## src/rtl/slicer_cal_pkg.sv

```systemverilog
// Shared types and helpers for the slicer offset calibration controller.
package slicer_cal_pkg;

  typedef enum logic [2:0] {
    IDLE   = 3'd0,
    SETTLE = 3'd1,
    COUNT  = 3'd2,
    DECIDE = 3'd3,
    DONE   = 3'd4
  } cal_state_t;

  localparam int SYNC_DEPTH = 2;

  // Midpoint DAC code 2^(n-1), the first SAR trial.
  function automatic logic [31:0] mid_code(input int n);
    return 32'(1) << (n - 1);
  endfunction

endpackage

```

## src/rtl/slicer_offset_cal_sync_2ff.sv

```systemverilog
// Two-flop synchronizer for the asynchronous slicer decision.
module sync_2ff (
  input  logic clk,
  input  logic rst,
  input  logic d,
  output logic q
);

  logic meta;

  always_ff @(posedge clk) begin
    if (rst) begin
      meta <= 1'b0;
      q    <= 1'b0;
    end else begin
      meta <= d;
      q    <= meta;
    end
  end

endmodule

```

## src/rtl/slicer_offset_cal.sv

```systemverilog
// SAR offset calibration for the slicer; SLICER_OFFSET_CAL_SYNC_EN adds a
// 2-flop synchronizer on slicer_out and stretches SETTLE to cover it.
module slicer_offset_cal
  import slicer_cal_pkg::*;
#(
  parameter int N_BITS     = 6,
  parameter int WIN_LOG2   = 5,
  parameter int SETTLE_CYC = 4
) (
  input  logic              clk,
  input  logic              rst,
  input  logic              start,
  input  logic              slicer_out,
  output logic [N_BITS-1:0] code,
  output logic              busy,
  output logic              done,
  output logic              cal_fail,
  output cal_state_t        state
);

`ifdef SLICER_OFFSET_CAL_SYNC_EN
  localparam int SETTLE_LEN = SETTLE_CYC + SYNC_DEPTH;
`else
  localparam int SETTLE_LEN = SETTLE_CYC;
`endif
  localparam int SW    = $clog2(SETTLE_LEN + 1);
  localparam int IDX_W = (N_BITS > 1) ? $clog2(N_BITS) : 1;

  localparam logic [N_BITS-1:0]   MID      = N_BITS'(mid_code(N_BITS));
  localparam logic [SW-1:0]       SET_LAST = SW'(SETTLE_LEN - 1);
  localparam logic [WIN_LOG2-1:0] WIN_LAST = '1;
  localparam logic [WIN_LOG2:0]   HALF_WIN = (WIN_LOG2 + 1)'(1) << (WIN_LOG2 - 1);
  localparam logic [IDX_W-1:0]    TOP_IDX  = IDX_W'(N_BITS - 1);

  cal_state_t          state_n;
  logic [N_BITS-1:0]   code_n;
  logic                busy_n, done_n, fail_n;
  logic [SW-1:0]       settle_cnt, settle_n;
  logic [WIN_LOG2-1:0] win_cnt, win_n;
  logic [WIN_LOG2:0]   ones, ones_n;
  logic [IDX_W-1:0]    idx, idx_n;
  logic                sample;

`ifdef SLICER_OFFSET_CAL_SYNC_EN
  sync_2ff u_sync (
    .clk (clk),
    .rst (rst),
    .d   (slicer_out),
    .q   (sample)
  );
`else
  assign sample = slicer_out;
`endif

  always_ff @(posedge clk) begin
    if (rst) begin
      state      <= IDLE;
      code       <= MID;
      busy       <= 1'b0;
      done       <= 1'b0;
      cal_fail   <= 1'b0;
      settle_cnt <= '0;
      win_cnt    <= '0;
      ones       <= '0;
      idx        <= '0;
    end else begin
      state      <= state_n;
      code       <= code_n;
      busy       <= busy_n;
      done       <= done_n;
      cal_fail   <= fail_n;
      settle_cnt <= settle_n;
      win_cnt    <= win_n;
      ones       <= ones_n;
      idx        <= idx_n;
    end
  end

  always_comb begin
    state_n  = state;
    code_n   = code;
    busy_n   = busy;
    done_n   = 1'b0;
    fail_n   = cal_fail;
    settle_n = settle_cnt;
    win_n    = win_cnt;
    ones_n   = ones;
    idx_n    = idx;
    unique case (state)
      IDLE: begin
        if (start) begin
          state_n  = SETTLE;
          idx_n    = TOP_IDX;
          code_n   = MID;
          fail_n   = 1'b0;
          busy_n   = 1'b1;
          settle_n = '0;
        end
      end
      SETTLE: begin
        ones_n = '0;
        win_n  = '0;
        if (settle_cnt == SET_LAST) begin
          settle_n = '0;
          state_n  = COUNT;
        end else begin
          settle_n = settle_cnt + SW'(1);
        end
      end
      COUNT: begin
        ones_n = ones + (WIN_LOG2 + 1)'(sample);
        win_n  = win_cnt + WIN_LOG2'(1);
        if (win_cnt == WIN_LAST) state_n = DECIDE;
      end
      DECIDE: begin
        // Ties keep the bit: at exactly half ones the offset is still too low.
        if (ones < HALF_WIN) code_n[idx] = 1'b0;
        if (idx == '0) begin
          state_n = DONE;
        end else begin
          idx_n             = idx - IDX_W'(1);
          code_n[idx_n]     = 1'b1;
          settle_n          = '0;
          state_n           = SETTLE;
        end
      end
      DONE: begin
        done_n  = 1'b1;
        busy_n  = 1'b0;
        fail_n  = (code == '0) || (code == '1);
        state_n = IDLE;
      end
      default: state_n = IDLE;
    endcase
  end

endmodule
```

## config.mk

```make
export PLATFORM = ihp-sg13g2
export DESIGN_NAME = slicer_offset_cal
export DESIGN_NICKNAME = d
export VERILOG_FILES = /design/src/rtl/slicer_cal_pkg.sv /design/src/rtl/slicer_offset_cal_sync_2ff.sv /design/src/rtl/slicer_offset_cal.sv
export SDC_FILE = /design/constraint.sdc
export NUM_CORES = 1
export LEC_CHECK = 0
export ABC_CLOCK_PERIOD_IN_PS = 2590
export BUFFER_PORTS_ARGS = -buffer_cell sg13g2_buf_2
export CAP_MARGIN = 20
export CORE_MARGIN = 20
export CORE_UTILIZATION = 41
export DETAILED_ROUTE_END_ITERATION = 8
export PLACE_DENSITY = 0.68
export SYNTH_ARGS = -nofsm -noshare
export SYNTH_HDL_FRONTEND = slang
export SYNTH_SLANG_ARGS = --single-unit
```

## constraint.sdc

```tcl
create_clock -name clk -period 2.59 [get_ports clk]
set_input_delay 0 -clock clk [delete_from_list [all_inputs] [get_ports clk]]
set_output_delay 0 -clock clk [all_outputs]
set_load 0.05 [all_outputs]
```

# After elaboration in Yosys (flattened, before gate mapping)
# Cells that the tools add are included.
# op_classes
bitwise	3
n_reduce_logical	15
n_lt_le_gt_ge	5
muxes	28
addsub	4
n_eq_ne	11
# op_table
cell	count
$mux 3	9
$mux 6	4
$pmux 6 s2	2
$pmux 3 s4	1
$pmux 5 s2	1
$eq 3x2->1 const B	3
$pmux 3 s3	1
$reduce_and 3->1	3
$lt 3x4->1 const B	2
$ne 2x2->1 const B	4
$add 6x1->6	1
$and 6x6->6	1
$demux 1 s3	2
$eq 6x6->1 const B	1
$ge 3x1->1 const B	2
$logic_not 3->1	2
$logic_not 6->1	1
$lt 6x5->1 const B	1
$not 6->6	1
$or 6x6->6	1
$pmux 3 s2	1
$reduce_bool 2->1	3
$add 5x1->5 const B	1
$eq 5x5->1 const B	1
10 further kinds	17
# word_totals
input_bits	4
reg_bits	29
out_inout_bits	12
elab_cells	75

# Logic depth before layout (Yosys ltp)
# Gate-level depths: netlist (run 1).
# depth
word_depth	11
mapped_depth	6
depth_no_buf	4

# Least setup slack after synthesis (run 1)
# Ideal clock, no wire load.
# synth_timing
path_type	reg2reg
startpoint	reg state[1]
endpoint	reg win_cnt[4]
path_buffers	1
synth_period_minus_slack_ns	1.085
t_arrival_ns	0.959
path_slack_ns	1.505
path_stages_with_launch	6
required_ns	2.464
path_cell_list	dfrbpq_1 buf_8 nand4_1 nor2_1 mux2_1 a21oi_1
# synth_between
elab_chain_len	2
elab_cells_between_ends	4
# synth_lines
element	line_no	source
start, declared	slicer_offset_cal.sv:18	output cal_state_t state
start signal, assigned	slicer_offset_cal.sv:67	state <= state_n;
$eq 3x2->1 / $eq 3x1->1 (equally long branches)	slicer_offset_cal.sv:89	unique case (state)
$pmux 5 s2 / $reduce_bool 2->1 (equally long branches)	--	
end signal, assigned	slicer_offset_cal.sv:73	win_cnt <= win_n;
end, declared	slicer_offset_cal.sv:39	logic [WIN_LOG2-1:0] win_cnt, win_n;
# Parallel ways exist; a longest one is shown, timed or not.
# A chain may end at the register's enable or synchronous reset.

# Final worst setup path (run 1)
# layout_timing
startpoint	reg state[1]
endpoint	reg code[4]
# layout_between
elab_chain_len	3
elab_cells_between_ends	6
# layout_lines
element	line_no	source
$eq 3x2->1 / $logic_not 3->1 (equally long branches)	slicer_offset_cal.sv:89	
$reduce_bool 2->1 (no line) / $ne 2x2->1 (equally long branches)	--	
$reduce_and 2->1 (no line)	--	
end signal, assigned	slicer_offset_cal.sv:68	code <= code_n;
end, declared	slicer_offset_cal.sv:14	output logic [N_BITS-1:0] code,
# Parallel ways exist; a longest one is shown, timed or not.

==> results of run 1 <==
flip-flops by register name, summed over array words and instances (netlist names):
signal and flops:
ones 6, settle_cnt 3, cal_fail 1, idx 3, state 3, code 6
win_cnt 5, done 1, busy 1
worst max-delay path by stage:
stage / end / depth (start not counted) / slack [ps]
floorplan: win_cnt[4]$_SDFFE_PP0P_ / 5 / 1500
global placement: win_cnt[3]$_SDFFE_PP0P_ / 6 / 1430
detailed placement: code[2]$_SDFFE_PP0P_ / 6 / 1400
CTS: ones[4]$_SDFFE_PP0P_ / 6 / 1380
global route: code[2]$_SDFFE_PP0P_ / 6 / 1270
finish: code[4]$_SDFFE_PP0P_ / 6 / 1360
cell type report:
cell class	count	area share (%)
Tie cell	29	6.02
Multi-Input combinational cell	153	41.5
Clock buffer	9	3.73
Sequential cell	29	40.6
Inverter	9	1.45
Clock inverter	3	0.467
Timing Repair Buffer	26	6.17
cell families (layout without fill, tap and decap cells):
family | Yosys count | in the layout | synth area share (%)
AOI/OAI and AO/OA | 52 | 52 | 16.5
and+or+nand+nor | 99 | 99 | 29.6
DFF | 29 | 29 | 46.2
other | 1 | 29 | 0.236
muxes | 2 | 2 | 1.18
buffers and inverters | 19 | 47 | 6.26
where the power goes:
part	switching, W	internal (W)
registers	0.00000405	0.000610
logic	0.0000338	0.0000134
clock network	0.000112	0.000130
total	0.000150	0.000753
worst max-delay path, delay by kind of cell, from the launching register on:
kind                   cells  cell delay [ps]
flip-flops                 1              250
AND/OR/NAND/NOR            1              150
buffers and inverters      2              330
AO/OA/AOI/OAI              3              370
layer usage:
layer | vias up | track usage, % | routed length, µm
Metal5 | - | 0 | 0
Metal3 | 13 | 8.08 | 2520
Metal1 | 820 | - | -
Metal4 | 0 | 0 | 47
Metal2 | 701 | 13.6 | 2970
layout by cell type, fill, tap and decap left out, drive strengths merged, types with 4 or more instances in the layout:
cell | Yosys | routed
a221oi | 4 | 4
a22oi | 7 | 7
and2 | 7 | 7
buf | 10 | 35
a21oi | 24 | 24
tiehi | 1 | 29
or2 | 5 | 5
nor2 | 18 | 18
nor3 | 12 | 12
dfrbpq | 29 | 29
nor2b | 10 | 10
nand2b | 4 | 4
nor4 | 5 | 5
inv | 9 | 12
o21ai | 17 | 17
nand2 | 15 | 15
nand3 | 12 | 12
stage by stage:
stage / instance area, µm² / util (%) / hold slack (ps)
floorplan: 3280 / - / 124
global placement: 3350 / 46.6 / 248
detailed placement: 3350 / 46.6 / 243
CTS: 3500 / 48.7 / 9.43
global route: 3500 / 48.7 / 25.3
finish: 3500 / 48.7 / 20.6
==> impl_metrics.yaml, run 1 <==
run_status:
  outcome: "complete, no violations"
job:
  max_cap_violations: 0
route:
  dr_total_vias: 1534
  drc_errors: 0
  wl_per_cell_um: 21.5
  viasPerCell: 5.95
  drtIter0Drc: 126
  dr.pass1.iters: 4
  ant_nets: 0
  drt-total-wl_mm: 5.54
floorplanning:
  taps: 0
  dieArea_um2: 16000
  fp-row-count: 22
  io_pins: 16
  die_w_um: 127
  core_um2: 7190
  initial_core_util_pct: 42.8
  die_h_um: 127
yosys:
  synthMostInstantiatedCell: "dfrbpq_1"
  ys_top_cells_by_area: "dfrbpq_1, a21oi_1, o21ai_1"
  ys_warn_count: 1
  yosysTopAreaCell: "dfrbpq_1"
  syn_inst: 202
  ys_seq_elements: 29
  netlist_area_um2: 3070
  ys_types: 31
  synth_top_cells_by_count: "dfrbpq_1, a21oi_1, o21ai_1"
  yosys_most_used_dff: "dfrbpq_1"
  synth-seq-area-share_pct: 46.2
  yosysTopAreaCellShare_pct: 46.2
  syn_area_per_cell_um2: 15.2
timing:
  setup_tns_ps: 0
  fin_crit_sh_pct: 47.4
  setup_violations: 0
  finalClockSkew_ps: 4.90
  fmax_mhz: 815
  rsz0062_at_grt: "no"
  finalCriticalPeriod_ps: 1230
  tightest_slew_ps: 236
  slew_violations: 0
  finalHoldViolCount: 0
  fin_ws_ps: 1360
  slew_headroom_pct: 90.6
  drv_fanout: 0
place:
  gp_congestion: 0.456
  dp_cells: 246
  dp_hpwl_mm: 4.14
  post-place-ws_ps: 1400
  port_buffers: 15
setup_path:
  start_kind: "register"
  path_cells: "buf_1 > buf_1 > and2_1 > a22oi_1 > o21ai_1 > a21oi_1"
  crit-reg2reg-launch: "state[1]$_SDFFE_PP0P_"
  reg2reg_to: "code[4]$_SDFFE_PP0P_"
  crit_top_cell: "buf_1"
  cpMaxStageDelayCell: "dfrbpq_1"
  cp-startpoint: "state[1]$_SDFFE_PP0P_"
  crit_fanout: 7
  critPathMaxStageDelay_ps: 250
  cp_data_arrival_time_ps: 1320
  cp_data_required_time_ps: 2690
  worstRegToRegCells: 6
  worstSetupPathType: "register to register"
  rrSetupSlack_ps: 1360
  worstSetupEndpointType: "register"
clock_network:
  clock-sinks: 29
  cts_max_level: 3
  cts_setup_buffers: 0
  cts_root_buf: "buf_4"
  cts_buffer_depth: 2
  cts_tree: "built"
  clock_latency_ps: 220
  path_clk_slew_ps: 40
  cts_buffers: 9
  hold_buffers: 0
  ctsResizeCount: 0
power:
  p_total_w: 0.000903
  p_leak_nw: 238
  peakVddDrop_uv: 4910
  power_density_nw_per_um2: 258
final_layout:
  drive_gt1_share_pct: 11.6
  antennaDiodeCount: 0
  area_growth_pct: 13.8
  nFillCells: 447
  ff_latch_area_um2: 1420
  stdcell_count: 258
  fin_nets: 261
  multi_input_area_um2: 1450
min_path:
  min_from: "start"
  whs_path_depth: 3
  whs_endpoint: "busy$_SDFFE_PP0P_"
  hp-class: "input port to register"
global_routing:
  grt_pass1_wl_mm: 9.36
  first_global_vias: 1583
  antenna_found_initial: 0
  gr-total-overflow: 0
  grt_start_max_net_pins: 9
  track_usage_pct: 5.24
Power figures use the tool's default switching activity.
==> inputs of run 2 (changes only) <==
--- a/config.mk
+++ b/config.mk
@@ -5,7 +5,7 @@
 export SDC_FILE = /design/constraint.sdc
 export NUM_CORES = 1
 export LEC_CHECK = 0
-export ABC_CLOCK_PERIOD_IN_PS = 2590
+export ABC_CLOCK_PERIOD_IN_PS = 1300
 export BUFFER_PORTS_ARGS = -buffer_cell sg13g2_buf_2
 export CAP_MARGIN = 20
 export CORE_MARGIN = 20
==> constraint.sdc (replaced) <==
create_clock -name clk -period 1.3 [get_ports clk]
set_input_delay 0 -clock clk [delete_from_list [all_inputs] [get_ports clk]]
set_output_delay 0 -clock clk [all_outputs]
set_load 0.05 [all_outputs]
==> run 2 against run 1 <==
Total power grew 98%. Wire length shrank 7.4%. Sequential power rose by 99%. Sequential cell count unchanged. Largest cell class unchanged. Final cell count rose by 0.78%. Non-clock buffer count rose by 2. Count of clock-buffer cells in the layout did not move. Via count decreased by 0.13%. Global-route usage down 0.35 points. Largest power group unchanged. Setup slack got worse by 1100 ps. Clock skew fell by 3.5 ps. Critical path depth decreased by 1.
==> impl_metrics.yaml, run 2 (same netlist as run 1, synthesis figures left out) <==
setup_path:
  crit_fanout: 8
  reg2reg_to: "code[2]$_SDFFE_PP0P_"
  worstRegToRegCells: 5
  crit_end: "code[2]$_SDFFE_PP0P_"
  cp_data_required_time_ps: 1400
  rrSetupSlack_ps: 250
  critPathMaxStageDelay_ps: 260
  cp_data_arrival_time_ps: 1140
  start_kind: "register"
  crit-reg2reg-launch: "state[1]$_SDFFE_PP0P_"
  cpMaxStageDelayCell: "dfrbpq_1"
  worstSetupPathType: "register to register"
  worstSetupEndpointType: "register"
  path_cells: "buf_2 > and2_1 > a22oi_1 > o21ai_1 > a21oi_1"
  cp-startpoint: "state[1]$_SDFFE_PP0P_"
final_layout:
  final_cell_mix: "dfrbpq_1, tiehi, a21oi_1"
  antennaDiodeCount: 0
  nFillCells: 441
  fin_nets: 263
  multi_input_area_um2: 1450
  reg_top3: "code x6, ones x6, win_cnt x5"
  area_growth_pct: 14.5
  ff_latch_area_um2: 1420
  drive_gt1_share_pct: 12.7
  final_cell_area_um2: 3520
timing:
  fmax_mhz: 956
  fin_ws_ps: 254
  setup_violations: 0
  drv_fanout: 0
  rsz0062_at_grt: "no"
  slew_headroom_pct: 91.0
  setup_tns_ps: 0
  fin_crit_sh_pct: 80.4
  finalClockSkew_ps: 1.43
  finalHoldViolCount: 0
  finalCriticalPeriod_ps: 1050
  tightest_slew_ps: 225
  hold_slack_ps: 8.86
  slew_violations: 0
power:
  comb_power_share_pct: 5.3
  power_density_nw_per_um2: 508
  power.internal_w: 0.00150
  clock_power_share_pct: 26.3
  p_leak_nw: 239
  p_seq_share_pct: 68.4
  peakVddDrop_uv: 2760
  switchingPower_w: 0.000285
  switching_share_pct: 15.9
clock_network:
  cts_tree: "built"
  cts_setup_buffers: 0
  cts_max_level: 3
  path_clk_slew_ps: 40
  cts_root_buf: "buf_4"
  clock_latency_ps: 220
  cts_buffer_depth: 2
  ctsResizeCount: 0
  cts_buffers: 9
  hold_buffers: 0
  clock-sinks: 29
floorplanning:
  taps: 0
  io_pins: 16
  fp-row-count: 22
  die_h_um: 127
  dieArea_um2: 16000
  die_w_um: 127
  core_um2: 7190
  initial_core_util_pct: 42.8
place:
  dp_hpwl_mm: 3.98
  post-place-ws_ps: 267
  placed_cell_area_um2: 3370
  gp_congestion: 0.460
  port_buffers: 15
route:
  drc_errors: 0
  drt-total-wl_mm: 5.13
  ant_nets: 0
  dr_total_vias: 1532
  viasPerCell: 5.89
  dr.pass1.iters: 4
  drtIter0Drc: 65
  wl_per_cell_um: 19.7
min_path:
  min_from: "rst"
  hp-class: "input port to register"
global_routing:
  gr-total-overflow: 0
  use_metal2_pct: 12.3
  top_usage_layer: "Metal2"
  first_global_vias: 1562
  grt_start_max_net_pins: 9
  use_metal4_pct: 0
  antenna_found_initial: 0
  grtUsagemetal3_pct: 7.83
  grt_pass1_wl_mm: 8.78
  track_usage_pct: 4.89
run_status:
  outcome: "complete, no violations"
job:
  max_cap_violations: 0
-- run 2: changes by cell type in the layout (fill, tap and decap cells not counted) --
cell / previous run / this run
buf_2: 15 / 18
buf_1: 11 / 10
-- run 2: layout make-up --
cell class / count / area share [%]
multi-input combinational: 153 / 41.3
sequential: 29 / 40.4
timing repair buffer: 28 / 6.70
tie: 29 / 5.98
clock buffer: 9 / 3.71
inverter: 9 / 1.44
clock inverter: 3 / 0.464
-- run 2: through the flow --
step / instances / util [%] / power, W
finish: 260 / 49.0 / 0.00179
global route: 260 / 49.0 / 0.00185
global placement: 248 / 46.9 / 0.00133
CTS: 260 / 49.0 / 0.00180
detailed placement: 248 / 46.9 / 0.00133
floorplan: 230 / - / 0.00131
-- run 2: worst min path at each step --
stage	depth (start not counted)	to	slack, ps
after floorplan	2	busy$_SDFFE_PP0P_	120
after global placement	4	state[1]$_SDFFE_PP0P_	240
after detailed placement	4	state[1]$_SDFFE_PP0P_	240
after CTS	4	state[1]$_SDFFE_PP0P_	7
after global routing	3	busy$_SDFFE_PP0P_	20
final	4	state[1]$_SDFFE_PP0P_	9
-- run 2: worst max-delay path: cells and delay by family, from the launching register on --
kind,cells,cell delay (ps)
compound gates,3,380
buf+inv,1,150
flops,1,260
simple gates,1,140
-- run 2: per-layer routing --
metal   up-vias  routed length [µm]
Metal3       22                2360
Metal5        -                   0
Metal2      682                2680
Metal1      828                   -
Metal4        0                  86
-- run 2: power by group through the flow --
| stage | clock network [W] | logic [W] | registers [W] |
|---|---|---|---|
| floorplan | 0 | 0.0000673 | 0.00124 |
| global placement | 0 | 0.0000944 | 0.00124 |
| detailed placement | 0 | 0.0000942 | 0.00124 |
| CTS | 0.000488 | 0.0000945 | 0.00122 |
| global route | 0.000521 | 0.000108 | 0.00122 |
| finish | 0.000470 | 0.0000950 | 0.00122 |
==> inputs of run 3 (changes only) <==
--- a/config.mk
+++ b/config.mk
@@ -5,13 +5,14 @@
 export SDC_FILE = /design/constraint.sdc
 export NUM_CORES = 1
 export LEC_CHECK = 0
-export ABC_CLOCK_PERIOD_IN_PS = 1300
+export ABC_AREA = 1
+export ABC_CLOCK_PERIOD_IN_PS = 900
 export BUFFER_PORTS_ARGS = -buffer_cell sg13g2_buf_2
 export CAP_MARGIN = 20
 export CORE_MARGIN = 20
 export CORE_UTILIZATION = 41
 export DETAILED_ROUTE_END_ITERATION = 8
-export PLACE_DENSITY = 0.68
+export PLACE_DENSITY = 0.71
 export SYNTH_ARGS = -nofsm -noshare
 export SYNTH_HDL_FRONTEND = slang
 export SYNTH_SLANG_ARGS = --single-unit
==> constraint.sdc (replaced) <==
create_clock -name clk -period 0.9 [get_ports clk]
set_input_delay 0 -clock clk [delete_from_list [all_inputs] [get_ports clk]]
set_output_delay 0 -clock clk [all_outputs]
set_load 0.05 [all_outputs]
==> run 3 against run 2 <==
The flow now finishes with violations (setup timing). Sequential cell count stayed put. Global-route usage is 0.090 points lower. Hold slack better by 84 ps. First-iteration DRC count is 31% lower. Combinational power grew to 13 times the previous value. Sequential share of layout area is 1.7 points lower. Synthesized cell count is 3.0% lower. Non-clock buffer count is 25 higher. Register-to-register slack worse by 270 ps. Critical path type unchanged.
==> impl_metrics.yaml, run 3 <==
min_path:
  hp-class: "input port to register"
  whs_path_depth: 6
  min_from: "start"
  whs_endpoint: "cal_fail$_SDFFE_PP0P_"
power:
  switching_share_pct: 28.8
  power_density_nw_per_um2: 1080
  p_leak_nw: 192
  switchingPower_w: 0.00114
  p_seq_share_pct: 50.6
  clock_power_share_pct: 19.0
  comb_power_share_pct: 30.3
  peakVddDrop_uv: 7420
  power.internal_w: 0.00282
setup_path:
  rrSetupSlack_ps: -10
  worstSetupEndpointType: "register"
  start_kind: "register"
  crit-reg2reg-launch: "state[2]$_SDFFE_PP0P_"
  critPathMaxStageDelay_ps: 210
  worstSetupPathType: "register to register"
  crit_fanout: 6
  cp_top_family: "buffers and inverters"
  worstRegToRegCells: 5
  crit_top_cell: "buf_1"
  cp_data_required_time_ps: 1000
  cpMaxStageDelayCell: "dfrbpq_2"
  reg2reg_to: "code[3]$_SDFFE_PP0P_"
  path_cells: "buf_1 > nor3_2 > buf_1 > nand3_1 > a21oi_1"
  path_buf_inv: 2
  cp_data_arrival_time_ps: 1010
final_layout:
  drive_gt1_share_pct: 19.0
  ff_latch_area_um2: 1430
  layout_commonest_cell: "nand2_1"
  area_growth_pct: 30.8
  fin_nets: 289
  multi_input_area_um2: 1280
  nFillCells: 379
  final_cell_mix: "nand2_1, buf_1, tiehi"
  reg_top3: "code x6, ones x6, win_cnt x5"
  antennaDiodeCount: 0
timing:
  fmax_mhz: 1090
  tightest_slew_ps: 170
  drv_fanout: 0
  setup_tns_ps: -19.8
  slew_violations: 0
  finalHoldViolCount: 0
  finalCriticalPeriod_ps: 914
  slew_headroom_pct: 93.2
  fin_crit_sh_pct: 102
  fin_ws_ps: -14.0
  rsz0062_at_grt: "yes"
  hold_slack_ps: 92.9
  finalClockSkew_ps: 6.44
  setup_violations: 2
yosys:
  syn_area_per_cell_um2: 14.4
  syn_inst: 196
  yosysTopAreaCellShare_pct: 50.4
  ys_types: 22
  ys_seq_elements: 29
  synth_top_cells_by_count: "nand2_1, dfrbpq_1, a21oi_1"
  ys_top_cells_by_area: "dfrbpq_1, nand2_1, a21oi_1"
  yosysTopAreaCell: "dfrbpq_1"
  synthMostInstantiatedCell: "nand2_1"
  netlist_area_um2: 2820
  yosys_most_used_dff: "dfrbpq_1"
  ys_warn_count: 1
  synth-seq-area-share_pct: 50.4
route:
  drt-total-wl_mm: 4.93
  drc_errors: 0
  wl_metal3_mm: 2.16
  dr.pass1.iters: 4
  ant_nets: 0
  dr_total_vias: 1509
  drtIter0Drc: 45
  viasPerCell: 5.22
  metal4_length_um: 68
  wl_per_cell_um: 17.1
  wl_metal2_mm: 2.70
place:
  gp_congestion: 0.497
  dp_hpwl_mm: 3.81
  port_buffers: 15
floorplanning:
  taps: 0
  die_w_um: 123
  dieArea_um2: 15100
  initial_core_util_pct: 43.0
  fp-row-count: 21
  die_h_um: 123
  io_pins: 16
  core_um2: 6550
run_status:
  outcome: "finished, violations left"
  violations: "setup timing"
job:
  max_cap_violations: 0
clock_network:
  clock-sinks: 29
  cts_max_level: 3
  cts_buffers: 9
  cts_root_buf: "buf_4"
  path_clk_slew_ps: 40
  cts_tree: "built"
  cts_buffer_depth: 2
  clock_latency_ps: 220
global_routing:
  first_global_vias: 1495
  gr-total-overflow: 0
  grt_pass1_wl_mm: 8.19
  track_usage_pct: 4.80
  grt_start_max_net_pins: 9
  antenna_found_initial: 0
[run 3: changes by cell type in the layout (fill, tap and decap cells not counted), moves of 4 or more]
cell | before | now
buf_1 | 10 | 34
inv_1 | 11 | 19
nand2_2 | 0 | 4
and2_1 | 7 | 0
nor2b_1 | 10 | 4
nor2_2 | 2 | 6
nor3_1 | 12 | 5
nor3_2 | 0 | 4
nand2_1 | 15 | 37
[run 3: worst max-delay path by stage]
stage                     startpoint                    endpoint  slack [ps]  cells after the start
2_1_floorplan  state[1]$_SDFFE_PP0P_  settle_cnt[1]$_SDFFE_PP0P_         -70                      7
3_3_place_gp   state[1]$_SDFFE_PP0P_        code[3]$_SDFFE_PP0P_          -5                      5
3_5_place_dp   state[1]$_SDFFE_PP0P_        code[3]$_SDFFE_PP0P_         -20                      5
4_1_cts        state[2]$_SDFFE_PP0P_        ones[1]$_SDFFE_PP0P_          -8                      6
5_1_grt        state[2]$_SDFFE_PP0P_  settle_cnt[1]$_SDFFE_PP0P_         -80                      7
6_report       state[2]$_SDFFE_PP0P_        code[3]$_SDFFE_PP0P_         -10                      5
[run 3: per-layer routing]
layer	global-route usage, %	share of wire, %
Metal5	0	0
Metal4	0	1.4
Metal3	7.43	44
Metal2	12.4	55
[run 3: cells by family (layout without fill, tap and decap cells)]
logic type	after synthesis	after routing	share of synthesized area (%)
buffers and inverters	24	89	5.53
AOI/OAI and AO/OA	45	45	15.1
DFF	29	29	50.4
other	1	29	0.257
and+or+nand+nor	97	97	28.7
[run 3: cell type report]
cell class	instances	area share (%)
flip-flops and latches	29	38.7
multi-input cells	142	34.6
repair buffers	53	12.8
tie cells	29	5.71
clock buffers	12	4.13
inverters	21	3.54
clock inverters	3	0.443
[run 3: per-stage QoR]
stage / util, % / power, W / instance area (µm²) / setup slack, ps / instances
final: 56.3 / 0.00397 / 3690 / -14.0 / 289
after global routing: 56.3 / 0.00418 / 3690 / -78.1 / 289
after CTS: 54.7 / 0.00385 / 3580 / -7.91 / 284
after detailed placement: 51.2 / 0.00307 / 3350 / -16.0 / 264
after global placement: 51.2 / 0.00305 / 3350 / -4.86 / 264
after floorplan: - / 0.00274 / 3040 / -71.7 / 224
[run 3: timing repair]
item	CTS	global route
gates cloned	0	0
setup endpoints to repair	6	25
hold buffers	2	0
pin swaps	2	10
hold endpoints to repair	2	0
setup buffers	3	6
gates resized for setup	2	14
[run 3: power by group through the flow]
stage	registers, W	logic (W)	clock network (W)
6_report	0.00201	0.00120	0.000754
5_1_grt	0.00202	0.00133	0.000825
4_1_cts	0.00201	0.00106	0.000773
3_3_place_gp	0.00203	0.00102	0
3_5_place_dp	0.00204	0.00103	0
2_1_floorplan	0.00214	0.000597	0
[run 3: worst reg2reg max path, stage by stage (launching register included)]
cell and delay, ps:
dfrbpq_2 210, buf_1 80, nor3_2 130, buf_1 180, nand3_1 110, a21oi_1 80
